===== config.mk =====
export PLATFORM = ihp-sg13g2
export DESIGN_NAME = i2s_rx_capture
export DESIGN_NICKNAME = d
export VERILOG_FILES = /design/src/rtl/codec_pkg.sv /design/src/rtl/sync_edge.sv /design/src/rtl/i2s_rx_capture.sv
export SDC_FILE = /design/constraint.sdc
export NUM_CORES = 1
export LEC_CHECK = 0
export BUFFER_PORTS_ARGS = -buffer_cell sg13g2_buf_2
export CAP_MARGIN = 25
export CORE_MARGIN = 18
export CORE_UTILIZATION = 35
export CTS_BUF_LIST = sg13g2_buf_8
export DETAILED_ROUTE_END_ITERATION = 10
export GPL_TIMING_DRIVEN = 0
export SKIP_CTS_REPAIR_TIMING = 1
export SLEW_MARGIN = 20
export SYNTH_ARGS = -nofsm -noshare
export SYNTH_HDL_FRONTEND = slang
export SYNTH_SLANG_ARGS = --single-unit

===== constraint.sdc =====
create_clock -name clk -period 2.4 [get_ports clk]
set_input_delay 0 -clock clk [delete_from_list [all_inputs] [get_ports clk]]
set_output_delay 0 -clock clk [all_outputs]
set_load 0.01 [all_outputs]

===== src/rtl/codec_pkg.sv =====
// rtl/codec_pkg.sv - shared codec serial-audio constants and receive FSM states
package codec_pkg;

    localparam int SLOT_BITS = 32;
    localparam int I2S_DELAY = 1;

    typedef enum logic [2:0] {
        IDLE,
        SKIP,
        SHIFT,
        COMMIT,
        WAIT
    } i2s_rx_state_t;

endpackage


===== src/rtl/sync_edge.sv =====
// rtl/sync_edge.sv - multi-stage synchronizer with edge strobes on the synced level
module sync_edge #(
    parameter int STAGES = 2
) (
    input  logic clk,
    input  logic reset,
    input  logic d,
    output logic level,
    output logic rise,
    output logic fall
);

    logic [STAGES-1:0] chain;
    logic              prev;

    always_ff @(posedge clk or posedge reset) begin
        if (reset) begin
            chain <= '0;
            prev  <= 1'b0;
        end else begin
            chain <= {chain[STAGES-2:0], d};
            prev  <= chain[STAGES-1];
        end
    end

    assign level = chain[STAGES-1];
    assign rise  = level & ~prev;
    assign fall  = ~level & prev;

endmodule


===== src/rtl/i2s_rx_capture.sv =====
// rtl/i2s_rx_capture.sv - oversampled I2S receiver producing left/right sample pairs
module i2s_rx_capture
    import codec_pkg::*;
#(
    parameter int WIDTH       = 24,
    parameter int SYNC_STAGES = 2
) (
    input  logic             clk,
    input  logic             reset,
    input  logic             i2s_bclk,
    input  logic             i2s_lr,
    input  logic             i2s_sdata,
    output logic [WIDTH-1:0] sample_l,
    output logic [WIDTH-1:0] sample_r,
    output logic             new_sample,
    output logic             frame_err
);

    localparam int CNT_W = $clog2(WIDTH);

    logic                   bclk_rise;
    logic                   bclk_level_unused;
    logic                   bclk_fall_unused;
    logic                   lr_level;
    logic                   lr_rise;
    logic                   lr_fall;
    logic                   lr_edge;
    logic [SYNC_STAGES-1:0] sdata_sync;
    logic                   sdata_s;
    logic [WIDTH-1:0]       word;

    i2s_rx_state_t          state;
    logic                   chan;
    logic                   left_ok;
    logic [WIDTH-1:0]       shreg;
    logic [WIDTH-1:0]       hold_l;
    logic [CNT_W-1:0]       bit_cnt;

    sync_edge #(.STAGES(SYNC_STAGES)) u_bclk_sync (
        .clk   (clk),
        .reset (reset),
        .d     (i2s_bclk),
        .level (bclk_level_unused),
        .rise  (bclk_rise),
        .fall  (bclk_fall_unused)
    );

    sync_edge #(.STAGES(SYNC_STAGES)) u_lr_sync (
        .clk   (clk),
        .reset (reset),
        .d     (i2s_lr),
        .level (lr_level),
        .rise  (lr_rise),
        .fall  (lr_fall)
    );

    // sdata has no edge flop so it lines up with the bclk strobe cycle
    always_ff @(posedge clk or posedge reset) begin
        if (reset) begin
            sdata_sync <= '0;
        end else begin
            sdata_sync <= {sdata_sync[SYNC_STAGES-2:0], i2s_sdata};
        end
    end

    assign sdata_s = sdata_sync[SYNC_STAGES-1];
    assign lr_edge = lr_rise | lr_fall;
    assign word    = {shreg[WIDTH-2:0], sdata_s};

    // Commit work is done on the edge entering COMMIT so new_sample is high during COMMIT
    always_ff @(posedge clk or posedge reset) begin
        if (reset) begin
            state      <= IDLE;
            chan       <= 1'b0;
            left_ok    <= 1'b0;
            shreg      <= '0;
            hold_l     <= '0;
            bit_cnt    <= '0;
            sample_l   <= '0;
            sample_r   <= '0;
            new_sample <= 1'b0;
            frame_err  <= 1'b0;
        end else begin
            new_sample <= 1'b0;
            frame_err  <= 1'b0;
            case (state)
                IDLE: begin
                    if (lr_fall) begin
                        chan  <= 1'b0;
                        state <= SKIP;
                    end
                end
                SKIP, SHIFT: begin
                    if (lr_edge) begin
                        frame_err <= 1'b1;
                        left_ok   <= 1'b0;
                        chan      <= lr_level;
                        bit_cnt   <= '0;
                        state     <= SKIP;
                    end else if (bclk_rise) begin
                        if (state == SKIP) begin
                            bit_cnt <= '0;
                            state   <= SHIFT;
                        end else begin
                            shreg <= word;
                            if (bit_cnt == CNT_W'(WIDTH - 1)) begin
                                state <= COMMIT;
                                if (!chan) begin
                                    hold_l  <= word;
                                    left_ok <= 1'b1;
                                end else if (left_ok) begin
                                    sample_l   <= hold_l;
                                    sample_r   <= word;
                                    new_sample <= 1'b1;
                                    left_ok    <= 1'b0;
                                end
                            end else begin
                                bit_cnt <= bit_cnt + 1'b1;
                            end
                        end
                    end
                end
                COMMIT, WAIT: begin
                    if (lr_edge) begin
                        chan    <= lr_level;
                        bit_cnt <= '0;
                        state   <= SKIP;
                    end else begin
                        state <= WAIT;
                    end
                end
                default: state <= IDLE;
            endcase
        end
    end

endmodule


Word level (Yosys, flattened, before mapping)
Index checks and enable logic that the tools add are counted.

Input bits: 5. Flip-flop bits (word level): 115. Output and inout port bits: 50. Logic and storage cells: 83.

Reductions and logical operators: 15. Equal/unequal tests: 12. Bitwise operators: 10. Multiplexer cells: 30. Add/sub/neg operators: 1.

Operators by type and width (number): $mux W5 (5); $mux W3 (6); $mux W1 (16); $reduce_and A4 Y1 (3); $pmux W5 S2 (1); $pmux W3 S3 (1); $ne A4 B4 Y1 const B (2); $reduce_bool A2 Y1 (4); $reduce_and A7 Y1 (1); $eq A3 B2 Y1 const B (2); $ne A2 B2 Y1 const B (3); $not A1 Y1 (6); $reduce_and A3 Y1 (2); $reduce_and A6 Y1 (1); $add A5 B1 Y5 const B (1); $eq A5 B5 Y1 const B (1); $reduce_or A2 Y1 (2); $reduce_or A4 Y1 (1); $and A1 B1 Y1 (3); $eq A3 B1 Y1 const B (1); $eq A3 B3 Y1 const B (1); $logic_not A3 Y1 (1); $ne A3 B3 Y1 const B (1); $ne A2 B1 Y1 const B (1); 2 further kinds (2).

Logic depth before layout (Yosys ltp)
Gate-level depths: netlist (run 1).

Depth after elaboration: 7. Gate-level depth with buffers: 9. Mapped depth without buffers: 5.

By module
From an unflattened synthesis (run 1), not the netlist that was laid out.

Cells, all modules: 298. Area total of the unflattened synthesis: 8251.9 um^2.

Modules (own cells, without submodules): i2s_rx_capture (instances 1, sequential area each 5339.8 um^2, area each 7910.8 um^2, cells each 286); sync_edge (instances 2, sequential area each 147.0 um^2, area each 170.6 um^2, cells each 6).

Least setup slack after synthesis (run 1)
Ideal clock, no wire load.

Path type: flip-flop to flip-flop. Start: register u_lr_sync.chain[1]. End: register sample_r[10]. Slack: 0.970 ns. Cell stages (with the launch flop): 10. Arrival: 1.308 ns. Data required time: 2.278 ns. Buffers on the path: 4. Cells stage by stage: dfrbpq_1 xnor2_1 nand4_1 buf_4 nor2_2 and3_1 buf_8 buf_16 buf_16 mux2_1.

Cells in the longest elaborated chain, start to end: 5. Elaborated cells between the ends (all ways): 6. Those cells by class: 5 x bitwise; 1 x reduce/logical.

Ends and longest elaborated chain: start: declaration (line sync_edge.sv:13) `logic [STAGES-1:0] chain;`; start signal: assignment (line sync_edge.sv:21) `chain <= {chain[STAGES-2:0], d};`; $not A1 Y1 (line sync_edge.sv:28) `assign fall = ~level & prev;`; $and A1 B1 Y1 (line sync_edge.sv:28); $or A1 B1 Y1 * (line i2s_rx_capture.sv:67) `assign lr_edge = lr_rise | lr_fall;`; $not A1 Y1 (no line) *; $reduce_and A7 Y1 (no line) *; end signal: assignment (line i2s_rx_capture.sv:113) `sample_r <= word;`; end: declaration (line i2s_rx_capture.sv:14) `output logic [WIDTH-1:0] sample_r,`.

Mark *: on every way between the ends. The rest lies on a longest branch, timed or not. A chain may end at the register's enable or synchronous reset.

Worst setup path after layout (run 1)
Start: register u_lr_sync.chain[1]. End: register sample_r[15].

Same word-level chain as after synthesis.

==> impl_metrics.prom, run 1 <==
# TYPE chip_impl_metric gauge
chip_impl_info{name="outcome",value="finished with violations"} 1
chip_impl_info{name="violations_in_the_final_reports",value="fanout limit"} 1
chip_impl_metric{name="worst-slew-pin-transition",unit="ns"} 0.433
chip_impl_metric{name="drv_fanout",unit=""} 1
chip_impl_info{name="largest_family_of_logic_cells_by_synthesized_area",value="multiplexers"} 1
chip_impl_metric{name="synth.mux.area_fraction",unit=""} 0.206
chip_impl_metric{name="post_detailed_routing_wire_length",unit="µm"} 13800
chip_impl_metric{name="n_tap_cell",unit=""} 0
chip_impl_metric{name="drv.max_cap_violation_count",unit=""} 0
chip_impl_info{name="clock_tree_from_tritoncts",value="done"} 1
chip_impl_info{name="startpoint_type",value="flip-flop"} 1
chip_impl_metric{name="drt-wirelength-per-cell",unit="µm"} 29.5
chip_impl_info{name="rsz_0062_raised_after_global_routing",value="no"} 1
chip_impl_metric{name="post-dp-hpwl",unit="µm"} 9650
chip_impl_info{name="category_of_the_critical_setup_timing_path",value="reg -> reg"} 1
chip_impl_metric{name="r2r_cells",unit=""} 13
chip_impl_metric{name="clock-sinks",unit=""} 115
chip_impl_metric{name="antenna_violations_before_repair",unit=""} 0
chip_impl_metric{name="maxSlewViolCount",unit=""} 0
chip_impl_metric{name="power_density",unit="mW/mm²"} 479
chip_impl_metric{name="layout-drive-gt1-share",unit=""} 0.248
chip_impl_info{name="final_cell_mix",value="115 x sg13g2_dfrbpq_1, 96 x sg13g2_mux2_1, 56 x sg13g2_buf_2"} 1
chip_impl_metric{name="whs_path_depth",unit=""} 2
chip_impl_metric{name="drt_iter0_drc",unit=""} 145
chip_impl_metric{name="stdcell_count",unit=""} 468
chip_impl_metric{name="mean_instance_size_in_the_synthesized_netlist",unit="µm²"} 26.9
chip_impl_metric{name="layout.filler_cells",unit=""} 1339
chip_impl_metric{name="clkSlewWorstSetupHoldPaths",unit="ns"} 0.02
chip_impl_metric{name="cts_buf_count",unit=""} 49
chip_impl_metric{name="regArea",unit="mm²"} 0.00563
chip_impl_metric{name="final.period_utilization",unit=""} 0.898
chip_impl_metric{name="die_width",unit="µm"} 191
chip_impl_metric{name="placement.cell_area",unit="mm²"} 0.00919
chip_impl_metric{name="final_net_count",unit=""} 462
chip_impl_metric{name="routed_length_on_metal2",unit="µm"} 7490
chip_impl_metric{name="finalWeightedCongestion",unit=""} 0.472
chip_impl_metric{name="worst_ep_arrival_time",unit="ns"} 2.33
chip_impl_metric{name="vias",unit=""} 2839
chip_impl_metric{name="count_of_cell_types_in_the_netlist",unit=""} 27
chip_impl_metric{name="ant_nets",unit=""} 0
chip_impl_metric{name="peakVddDrop",unit="µV"} 4390
chip_impl_info{name="classification_of_the_worst_slack_hold_path",value="in -> reg"} 1
chip_impl_metric{name="fp-row-count",unit=""} 40
chip_impl_info{name="reg2reg_from",value="u_lr_sync.chain[1]"} 1
chip_impl_metric{name="r2r_slack",unit="ns"} 0.24
chip_impl_metric{name="die_area",unit="mm²"} 0.0366
chip_impl_info{name="cell_at_the_root_of_the_clock_tree",value="sg13g2_buf_8"} 1
chip_impl_info{name="most_common_library_cell_in_the_layout_ignoring_fill_and_taps",value="sg13g2_dfrbpq_1"} 1
chip_impl_metric{name="synthCells",unit=""} 313
chip_impl_metric{name="synth.yosys.warnings",unit=""} 1
chip_impl_metric{name="synth_area",unit="mm²"} 0.00844
chip_impl_metric{name="grt_first_pass_wirelength",unit="µm"} 21900
chip_impl_metric{name="initial_standard_cell_utilization_of_the_core",unit=""} 0.361
chip_impl_metric{name="floorplan.die.height",unit="µm"} 191
chip_impl_metric{name="post_synth_xor_area_fraction",unit=""} 0.00344
chip_impl_metric{name="h_tree_depth_reported_by_cts",unit=""} 5
chip_impl_metric{name="final.min_clock_period",unit="ns"} 2.16
chip_impl_metric{name="setup-violations-final",unit=""} 0
chip_impl_metric{name="synth_sequential_area_ratio",unit=""} 0.668
chip_impl_metric{name="postSynthRegisterBits",unit=""} 115
chip_impl_info{name="whs_endpoint",value="u_lr_sync.chain[0]"} 1
chip_impl_metric{name="hold_slack",unit="ns"} 0.165
chip_impl_metric{name="design_power_total",unit="mW"} 5.02
chip_impl_metric{name="clock_path_buffers",unit=""} 3
chip_impl_info{name="crit_path_capture_type",value="flip-flop"} 1
chip_impl_metric{name="max_slew_margin",unit=""} 0.827
chip_impl_metric{name="post_synth_and_or_nand_nor_area_fraction",unit=""} 0.0566
chip_impl_info{name="worst_hold_startpoint",value="i2s_lr"} 1
chip_impl_metric{name="antenna_cells_inserted",unit=""} 0
chip_impl_metric{name="footprint_of_the_multi_input_gates",unit="mm²"} 0.00246
chip_impl_metric{name="synthToLayoutAreaGrowth",unit="%"} 24.1
chip_impl_metric{name="drcViolationCount",unit=""} 0
chip_impl_metric{name="core_area",unit="mm²"} 0.0234
chip_impl_metric{name="fin_area",unit="mm²"} 0.0105
chip_impl_metric{name="grt_start_max_net_pins",unit=""} 17
chip_impl_metric{name="hold_violations",unit=""} 0
chip_impl_metric{name="fin_util",unit=""} 0.448
chip_impl_metric{name="leakagePower",unit="nW"} 885
chip_impl_metric{name="overflow_after_grt",unit=""} 0
chip_impl_metric{name="post_syn_nets",unit=""} 318
chip_impl_info{name="critical_path.reg2reg.endpoint",value="sample_r[15]"} 1
chip_impl_metric{name="critical_path_required",unit="ns"} 2.58
chip_impl_metric{name="peak_clock_frequency_supported_by_timing",unit="MHz"} 464
chip_impl_metric{name="timing.critical_path.fanout_max",unit=""} 8
chip_impl_metric{name="place_inst",unit=""} 403
chip_impl_metric{name="share_of_the_synthesized_area_in_compound_gates_ao_oa_aoi_oai",unit=""} 0.0256
chip_impl_metric{name="num_io_pins",unit=""} 55
chip_impl_metric{name="first_pass_iters",unit=""} 4
chip_impl_metric{name="clkLatencyLatePin",unit="ns"} 0.30
chip_impl_metric{name="io_buffers",unit=""} 54
chip_impl_metric{name="metal4RoutedLength",unit="µm"} 86
chip_impl_metric{name="globalRouteTotalUtil",unit=""} 0.0530
chip_impl_metric{name="metal3_length",unit="µm"} 6250
chip_impl_metric{name="vias_in_the_first_global_route",unit=""} 3137
chip_impl_metric{name="detail_route.vias_per_cell",unit=""} 6.07
chip_impl_metric{name="timing.clock.skew",unit="ns"} 0.00683
## power breakdown
group	switching [mW]	internal [mW]	total [mW]
clock	0.685	1.50	2.19
sequential	0.0160	2.64	2.65
combinational	0.110	0.0638	0.174
## critical path: stages, from the launching register on
cell             delay (ns)
sg13g2_dfrbpq_1        0.23
sg13g2_xnor2_1         0.17
sg13g2_buf_1           0.20
sg13g2_nand4_1         0.13
sg13g2_buf_4           0.11
sg13g2_buf_1           0.17
sg13g2_nor2_2          0.09
sg13g2_and3_1          0.15
sg13g2_buf_8           0.09
sg13g2_buf_16          0.07
sg13g2_buf_2           0.17
sg13g2_buf_16          0.12
sg13g2_buf_2           0.14
sg13g2_mux2_1          0.20
## per-stage QoR
stage	setup TNS, ns	setup slack [ns]
3_3_place_gp	-57.54	-0.529
2_1_floorplan	0	0.220
4_1_cts	-0.0332	-0.0180
3_5_place_dp	-0.00367	-0.00367
5_1_grt	0	0.0447
6_report	0	0.244
## layout make-up
type / count / area share
Multi-Input combinational cell: 174 / 0.235
Clock inverter: 13 / 0.00676
Clock buffer: 49 / 0.110
Sequential cell: 115 / 0.538
Inverter: 10 / 0.00520
Timing Repair Buffer: 93 / 0.0768
Buffer: 14 / 0.0270
## sequential cells by signal, indices dropped and copies added (netlist names)
register and count:
bit_cnt 5, chan 1, frame_err 1, hold_l 24
left_ok 1, new_sample 1, sample_l 24, sample_r 24
sdata_sync 2, shreg 23, state 3, u_bclk_sync.chain 2
u_bclk_sync.prev 1, u_lr_sync.chain 2, u_lr_sync.prev 1
## per-layer routing
| metal | part of all wire | GRT usage |
|---|---|---|
| Metal3 | 0.45 | 0.0865 |
| Metal4 | 0.0062 | 0 |
| Metal2 | 0.54 | 0.130 |
| Metal5 | 0 | 0 |
## synthesized netlist by cell type
cell	count	area, µm²
sg13g2_nand4_1	2	21.8
sg13g2_nand2b_1	4	36.3
sg13g2_mux2_1	96	1740
sg13g2_buf_16	2	90.7
sg13g2_and4_1	1	14.5
sg13g2_o21ai_1	11	99.8
sg13g2_nor3_2	1	16.3
sg13g2_nand2_1	8	58.1
sg13g2_or3_1	2	25.4
sg13g2_nor4_1	2	21.8
sg13g2_and2_1	4	36.3
sg13g2_nor2b_1	5	45.4
sg13g2_inv_1	10	54.4
sg13g2_nor2_1	12	87.1
sg13g2_a21oi_1	9	81.6
sg13g2_buf_8	6	142
sg13g2_a22oi_1	2	21.7
sg13g2_buf_1	5	36.3
sg13g2_or2_1	1	9.07
sg13g2_nor3_1	7	63.5
sg13g2_a21o_1	1	12.7
sg13g2_dfrbpq_1	115	5630
sg13g2_xnor2_1	2	29.0
sg13g2_buf_4	1	14.5
sg13g2_and3_1	1	12.7
sg13g2_nand3_1	2	18.1
sg13g2_nor2_2	1	10.9
## how the worst max path moves through the flow
stage | slack (ns) | endpoint | depth (start not counted) | from
2_1_floorplan | 0.22 | bit_cnt[0] | 1 | reset
3_3_place_gp | -0.53 | sample_r[2] | 2 | reset
3_5_place_dp | -0.004 | sample_r[15] | 13 | u_lr_sync.chain[1]
4_1_cts | -0.02 | sample_r[15] | 13 | u_lr_sync.chain[1]
5_1_grt | 0.04 | hold_l[12] | 9 | u_lr_sync.chain[1]
6_report | 0.24 | sample_r[15] | 13 | u_lr_sync.chain[1]
## cells by family after synthesis
| family | count (synthesis) |
|---|---|
| AO/OA/AOI/OAI | 23 |
| XOR/XNOR | 2 |
| buffers and inverters | 24 |
| flip-flops | 115 |
| multiplexers | 96 |
| AND/OR/NAND/NOR | 53 |
Power figures use the tool's default switching activity.
==> run 2, diff against run 1 <==
BUFFER_PORTS_ARGS = not set   (was -buffer_cell sg13g2_buf_2)
DONT_BUFFER_PORTS = 1   (was not set)
==> impl_metrics.prom, run 2 (synthesis gave the netlist of run 1 again) <==
# TYPE chip_impl_metric gauge
chip_impl_metric{name="critical_path_required",unit="ns"} 2.58
chip_impl_info{name="violations_in_the_final_reports",value="fanout limit"} 1
chip_impl_metric{name="die_width",unit="µm"} 191
chip_impl_metric{name="metal4RoutedLength",unit="µm"} 70
chip_impl_metric{name="peak_clock_frequency_supported_by_timing",unit="MHz"} 455
chip_impl_metric{name="hold_slack",unit="ns"} 0.0948
chip_impl_metric{name="leakagePower",unit="nW"} 915
chip_impl_metric{name="clkLatencyLatePin",unit="ns"} 0.30
chip_impl_metric{name="metal3_length",unit="µm"} 6070
chip_impl_info{name="clock_tree_from_tritoncts",value="done"} 1
chip_impl_metric{name="vias_in_the_first_global_route",unit=""} 2914
chip_impl_metric{name="peakVddDrop",unit="µV"} 3640
chip_impl_metric{name="clock_path_buffers",unit=""} 3
chip_impl_info{name="rsz_0062_raised_after_global_routing",value="no"} 1
chip_impl_metric{name="final.period_utilization",unit=""} 0.916
chip_impl_metric{name="r2r_slack",unit="ns"} 0.20
chip_impl_metric{name="initial_standard_cell_utilization_of_the_core",unit=""} 0.361
chip_impl_metric{name="clkSlewWorstSetupHoldPaths",unit="ns"} 0.02
chip_impl_metric{name="first_pass_iters",unit=""} 4
chip_impl_metric{name="power_density",unit="mW/mm²"} 502
chip_impl_info{name="final_cell_mix",value="115 x sg13g2_dfrbpq_1, 96 x sg13g2_mux2_1, 55 x sg13g2_buf_8"} 1
chip_impl_metric{name="overflow_after_grt",unit=""} 0
chip_impl_metric{name="worst-slew-pin-transition",unit="ns"} 0.434
chip_impl_metric{name="fin_util",unit=""} 0.427
chip_impl_metric{name="core_area",unit="mm²"} 0.0234
chip_impl_metric{name="stdcell_count",unit=""} 414
chip_impl_metric{name="detail_route.vias_per_cell",unit=""} 6.38
chip_impl_info{name="cell_at_the_root_of_the_clock_tree",value="sg13g2_buf_8"} 1
chip_impl_metric{name="layout.filler_cells",unit=""} 1322
chip_impl_metric{name="grt_start_max_net_pins",unit=""} 17
chip_impl_metric{name="design_power_total",unit="mW"} 5.01
chip_impl_metric{name="clock-sinks",unit=""} 115
chip_impl_info{name="category_of_the_critical_setup_timing_path",value="reg -> reg"} 1
chip_impl_metric{name="drv_fanout",unit=""} 1
chip_impl_metric{name="max_slew_margin",unit=""} 0.827
chip_impl_metric{name="n_tap_cell",unit=""} 0
chip_impl_metric{name="final_net_count",unit=""} 408
chip_impl_metric{name="drt_iter0_drc",unit=""} 116
chip_impl_metric{name="drcViolationCount",unit=""} 0
chip_impl_metric{name="timing.clock.skew",unit="ns"} 0.00580
chip_impl_metric{name="layout-drive-gt1-share",unit=""} 0.152
chip_impl_metric{name="cts_buf_count",unit=""} 49
chip_impl_metric{name="floorplan.die.height",unit="µm"} 191
chip_impl_info{name="most_common_library_cell_in_the_layout_ignoring_fill_and_taps",value="sg13g2_dfrbpq_1"} 1
chip_impl_metric{name="r2r_cells",unit=""} 9
chip_impl_metric{name="ant_nets",unit=""} 0
chip_impl_info{name="topRoutingLayerUsed",value="Metal4"} 1
chip_impl_info{name="startpoint_type",value="flip-flop"} 1
chip_impl_metric{name="post_detailed_routing_wire_length",unit="µm"} 13700
chip_impl_metric{name="io_buffers",unit=""} 0
chip_impl_metric{name="drt-wirelength-per-cell",unit="µm"} 33.1
chip_impl_metric{name="post-dp-hpwl",unit="µm"} 9760
chip_impl_metric{name="h_tree_depth_reported_by_cts",unit=""} 5
chip_impl_metric{name="grt_first_pass_wirelength",unit="µm"} 21100
chip_impl_metric{name="fp-row-count",unit=""} 40
chip_impl_metric{name="vias",unit=""} 2643
chip_impl_metric{name="antenna_violations_before_repair",unit=""} 0
chip_impl_metric{name="num_io_pins",unit=""} 55
chip_impl_info{name="largest_registers",value="hold_l x24, sample_l x24, sample_r x24"} 1
chip_impl_metric{name="setup-violations-final",unit=""} 0
chip_impl_metric{name="whs_path_depth",unit=""} 1
chip_impl_metric{name="worst_ep_arrival_time",unit="ns"} 2.38
chip_impl_metric{name="finalWeightedCongestion",unit=""} 0.473
chip_impl_metric{name="final.min_clock_period",unit="ns"} 2.20
chip_impl_info{name="classification_of_the_worst_slack_hold_path",value="in -> reg"} 1
chip_impl_metric{name="drv.max_cap_violation_count",unit=""} 0
chip_impl_metric{name="synthToLayoutAreaGrowth",unit="%"} 18.3
chip_impl_metric{name="antenna_cells_inserted",unit=""} 0
chip_impl_info{name="outcome",value="finished with violations"} 1
chip_impl_metric{name="routed_length_on_metal2",unit="µm"} 7570
chip_impl_metric{name="hold_violations",unit=""} 0
chip_impl_metric{name="die_area",unit="mm²"} 0.0366
chip_impl_metric{name="globalRouteTotalUtil",unit=""} 0.0523
chip_impl_info{name="crit_path_capture_type",value="flip-flop"} 1
chip_impl_metric{name="timing.critical_path.fanout_max",unit=""} 8
chip_impl_metric{name="place_inst",unit=""} 349
chip_impl_metric{name="maxSlewViolCount",unit=""} 0
[run 2: worst max-delay path, cell delays in order (launching register included)]
cell and delay, ns:
sg13g2_dfrbpq_1 0.22, sg13g2_xnor2_1 0.18, sg13g2_buf_2 0.19, sg13g2_nand4_1 0.17
sg13g2_buf_4 0.13, sg13g2_buf_1 0.17, sg13g2_nor3_2 0.39, sg13g2_buf_8 0.18
sg13g2_buf_1 0.23, sg13g2_mux2_1 0.22
[run 2: layout make-up]
class | instances | area [µm²] | share of cell area
sequential | 115 | 5630 | 0.565
inverter | 10 | 54.4 | 0.00546
timing repair buffer | 39 | 316 | 0.0316
clock inverter | 13 | 70.8 | 0.00709
multi-input combinational | 174 | 2460 | 0.247
buffer | 14 | 283 | 0.0284
clock buffer | 49 | 1160 | 0.116
[run 2: routing by layer]
metal   track usage  vias up
Metal1            -     1390
Metal2        0.131     1231
Metal3       0.0838       22
Metal4            0        0
Metal5            0        -
[run 2: worst paths after layout]
path,startpoint,endpoint
setup / recovery,u_lr_sync.chain[1],hold_l[0]
hold / removal,i2s_lr,u_lr_sync.chain[0]
setup reg to reg,u_lr_sync.chain[1],hold_l[0]
hold reg to reg,u_bclk_sync.chain[0],u_bclk_sync.chain[1]
max in group asynchronous,reset,hold_l[5]
min in group asynchronous,reset,sample_r[5]
[run 2: per-stage QoR]
step                area (µm²)  TNS (ns)  setup WS, ns
global route              9980         0       0.00440
floorplan                 8440         0         0.220
global placement          8440    -49.57        -0.457
CTS                       9920    -0.386       -0.0569
detailed placement        8700    -0.352       -0.0480
finish                    9980         0         0.201
[run 2: report_power, final]
part / internal (mW) / switching, mW
Clock: 1.50 / 0.676
Combinational: 0.0596 / 0.111
Sequential: 2.64 / 0.0188
Total: 4.20 / 0.806
==> run 3, diff against run 2 <==
CTS_CLUSTER_SIZE = 6   (was not set)
clock period = 2.5 ns   (was 2.4 ns; I/O delays follow)
==> impl_metrics.prom, run 3 (synthesis gave the netlist of run 1 again) <==
# TYPE chip_impl_metric gauge
chip_impl_metric{name="worst-slew-pin-transition",unit="ns"} 0.434
chip_impl_metric{name="setup-violations-final",unit=""} 0
chip_impl_metric{name="vias_in_the_first_global_route",unit=""} 2914
chip_impl_metric{name="h_tree_depth_reported_by_cts",unit=""} 5
chip_impl_metric{name="ant_nets",unit=""} 0
chip_impl_metric{name="drv_fanout",unit=""} 1
chip_impl_metric{name="maxSlewViolCount",unit=""} 0
chip_impl_metric{name="globalRouteTotalUtil",unit=""} 0.0523
chip_impl_metric{name="hold_violations",unit=""} 0
chip_impl_metric{name="post_detailed_routing_wire_length",unit="µm"} 13700
chip_impl_metric{name="initial_standard_cell_utilization_of_the_core",unit=""} 0.361
chip_impl_info{name="classification_of_the_worst_slack_hold_path",value="in -> reg"} 1
chip_impl_metric{name="post-dp-hpwl",unit="µm"} 9760
chip_impl_metric{name="final.period_utilization",unit=""} 0.921
chip_impl_metric{name="io_buffers",unit=""} 0
chip_impl_info{name="crit_path_capture_type",value="flip-flop"} 1
chip_impl_metric{name="place_inst",unit=""} 349
chip_impl_metric{name="max_slew_margin",unit=""} 0.827
chip_impl_metric{name="synthToLayoutAreaGrowth",unit="%"} 18.3
chip_impl_metric{name="whs_path_depth",unit=""} 1
chip_impl_metric{name="fp-row-count",unit=""} 40
chip_impl_metric{name="drt_iter0_drc",unit=""} 128
chip_impl_info{name="violations_in_the_final_reports",value="fanout limit"} 1
chip_impl_metric{name="n_tap_cell",unit=""} 0
chip_impl_metric{name="cts_buf_count",unit=""} 49
chip_impl_metric{name="antenna_cells_inserted",unit=""} 0
chip_impl_metric{name="layout-drive-gt1-share",unit=""} 0.150
chip_impl_info{name="cp_cell_sequence",value="xnor2_1 > buf_2 > nand4_1 > buf_4 > buf_1 > nor2_2 > and3_1 > buf_8 > buf_16 > buf_2 > buf_16 > buf_1 > mux2_1"} 1
chip_impl_metric{name="leakagePower",unit="nW"} 915
chip_impl_metric{name="num_io_pins",unit=""} 55
chip_impl_metric{name="clock_path_buffers",unit=""} 3
chip_impl_metric{name="drv.max_cap_violation_count",unit=""} 0
chip_impl_metric{name="timing.critical_path.fanout_max",unit=""} 8
chip_impl_metric{name="worst-path-stages",unit=""} 13
chip_impl_metric{name="crit_path_max_incr_delay",unit="ns"} 0.22
chip_impl_metric{name="power_density",unit="mW/mm²"} 482
chip_impl_metric{name="floorplan.die.height",unit="µm"} 191
chip_impl_metric{name="setup_slack",unit="ns"} 0.197
chip_impl_metric{name="drcViolationCount",unit=""} 0
chip_impl_metric{name="critical_path_required",unit="ns"} 2.67
chip_impl_metric{name="die_area",unit="mm²"} 0.0366
chip_impl_info{name="outcome",value="finished with violations"} 1
chip_impl_info{name="cell_at_the_root_of_the_clock_tree",value="sg13g2_buf_8"} 1
chip_impl_info{name="category_of_the_critical_setup_timing_path",value="reg -> reg"} 1
chip_impl_metric{name="timing.critical_path.buf_inv",unit=""} 8
chip_impl_metric{name="final.min_clock_period",unit="ns"} 2.30
chip_impl_metric{name="clkSlewWorstSetupHoldPaths",unit="ns"} 0.02
chip_impl_metric{name="drt-wirelength-per-cell",unit="µm"} 33.1
chip_impl_metric{name="antenna_violations_before_repair",unit=""} 0
chip_impl_metric{name="detail_route.vias_per_cell",unit=""} 6.38
chip_impl_metric{name="peakVddDrop",unit="µV"} 3490
chip_impl_metric{name="overflow_after_grt",unit=""} 0
chip_impl_metric{name="grt_first_pass_wirelength",unit="µm"} 21100
chip_impl_metric{name="tns",unit="ns"} 0
chip_impl_metric{name="clock-sinks",unit=""} 115
chip_impl_metric{name="final_net_count",unit=""} 408
chip_impl_metric{name="first_pass_iters",unit=""} 4
chip_impl_metric{name="r2r_cells",unit=""} 13
chip_impl_metric{name="finalWeightedCongestion",unit=""} 0.473
chip_impl_metric{name="stdcell_count",unit=""} 414
chip_impl_metric{name="hold_slack",unit="ns"} 0.0951
chip_impl_info{name="rsz_0062_raised_after_global_routing",value="no"} 1
chip_impl_info{name="final_cell_mix",value="115 x sg13g2_dfrbpq_1, 96 x sg13g2_mux2_1, 55 x sg13g2_buf_8"} 1
chip_impl_metric{name="core_area",unit="mm²"} 0.0234
chip_impl_info{name="startpoint_type",value="flip-flop"} 1
chip_impl_info{name="cp_slowest_cell",value="sg13g2_dfrbpq_1"} 1
chip_impl_metric{name="timing.clock.skew",unit="ns"} 0.00573
chip_impl_metric{name="vias",unit=""} 2643
chip_impl_metric{name="die_width",unit="µm"} 191
chip_impl_metric{name="peak_clock_frequency_supported_by_timing",unit="MHz"} 434
chip_impl_info{name="most_common_library_cell_in_the_layout_ignoring_fill_and_taps",value="sg13g2_dfrbpq_1"} 1
chip_impl_info{name="clock_tree_from_tritoncts",value="done"} 1
chip_impl_metric{name="worst_ep_arrival_time",unit="ns"} 2.48
chip_impl_info{name="largest_registers",value="hold_l x24, sample_l x24, sample_r x24"} 1
chip_impl_metric{name="post-place-ws",unit="ns"} 0.0520
chip_impl_metric{name="grt_start_max_net_pins",unit=""} 17
chip_impl_metric{name="clkLatencyLatePin",unit="ns"} 0.30
chip_impl_info{name="critPathTopFamily",value="buffers and inverters"} 1
[run 3: cell count changes in the layout (fill, tap and decap cells not counted)]
cell          before  now
sg13g2_buf_1      38   39
sg13g2_buf_2       3    2
[run 3: path summary, 6_finish.rpt]
| check | slack, ns | startpoint | to |
|---|---|---|---|
| max reg2reg | 0.20 | u_lr_sync.chain[1] | sample_r[15] |
| min | 0.1 | i2s_lr | u_lr_sync.chain[0] |
| min in group asynchronous | 0.13 | reset | sample_r[5] |
| max in group asynchronous | 1.65 | reset | hold_l[5] |
| min reg2reg | 0.19 | u_bclk_sync.chain[0] | u_bclk_sync.chain[1] |
| max | 0.20 | u_lr_sync.chain[1] | sample_r[15] |
[run 3: final cells by class]
type | instances | area (µm²)
clock buffer | 49 | 1160
buffer | 14 | 283
timing repair buffer | 39 | 314
clock inverter | 13 | 70.8
fill | 1323 | 13400
multi-input combinational | 174 | 2460
inverter | 10 | 54.4
sequential | 115 | 5630
[run 3: worst reg2reg max path, stage by stage (launching register included)]
cell and delay (ns):
sg13g2_dfrbpq_1 0.22, sg13g2_xnor2_1 0.18, sg13g2_buf_2 0.19, sg13g2_nand4_1 0.17, sg13g2_buf_4 0.13, sg13g2_buf_1 0.17, sg13g2_nor2_2 0.09, sg13g2_and3_1 0.15
sg13g2_buf_8 0.09, sg13g2_buf_16 0.07, sg13g2_buf_2 0.17, sg13g2_buf_16 0.12, sg13g2_buf_1 0.22, sg13g2_mux2_1 0.22
[run 3: metrics by stage]
stage	utilization	cell area, µm²	power, mW
6_report	0.427	9980	4.81
3_3_place_gp	0.361	8440	2.72
4_1_cts	0.425	9920	4.83
3_5_place_dp	0.372	8700	2.73
2_1_floorplan	-	8440	2.68
5_1_grt	0.427	9980	4.96
[run 3: per-layer routing]
| layer | wire [µm] | track usage | up-vias |
|---|---|---|---|
| Metal1 | - | - | 1390 |
| Metal2 | 7560 | 0.131 | 1229 |
| Metal3 | 6060 | 0.0838 | 24 |
| Metal4 | 75 | 0 | 0 |
| Metal5 | 0 | 0 | - |
[run 3: power breakdown]
part	total [mW]	internal (mW)	switching, mW
Combinational	0.164	0.0572	0.106
Clock	2.09	1.44	0.649
Sequential	2.55	2.53	0.0181
Total	4.81	4.03	0.773
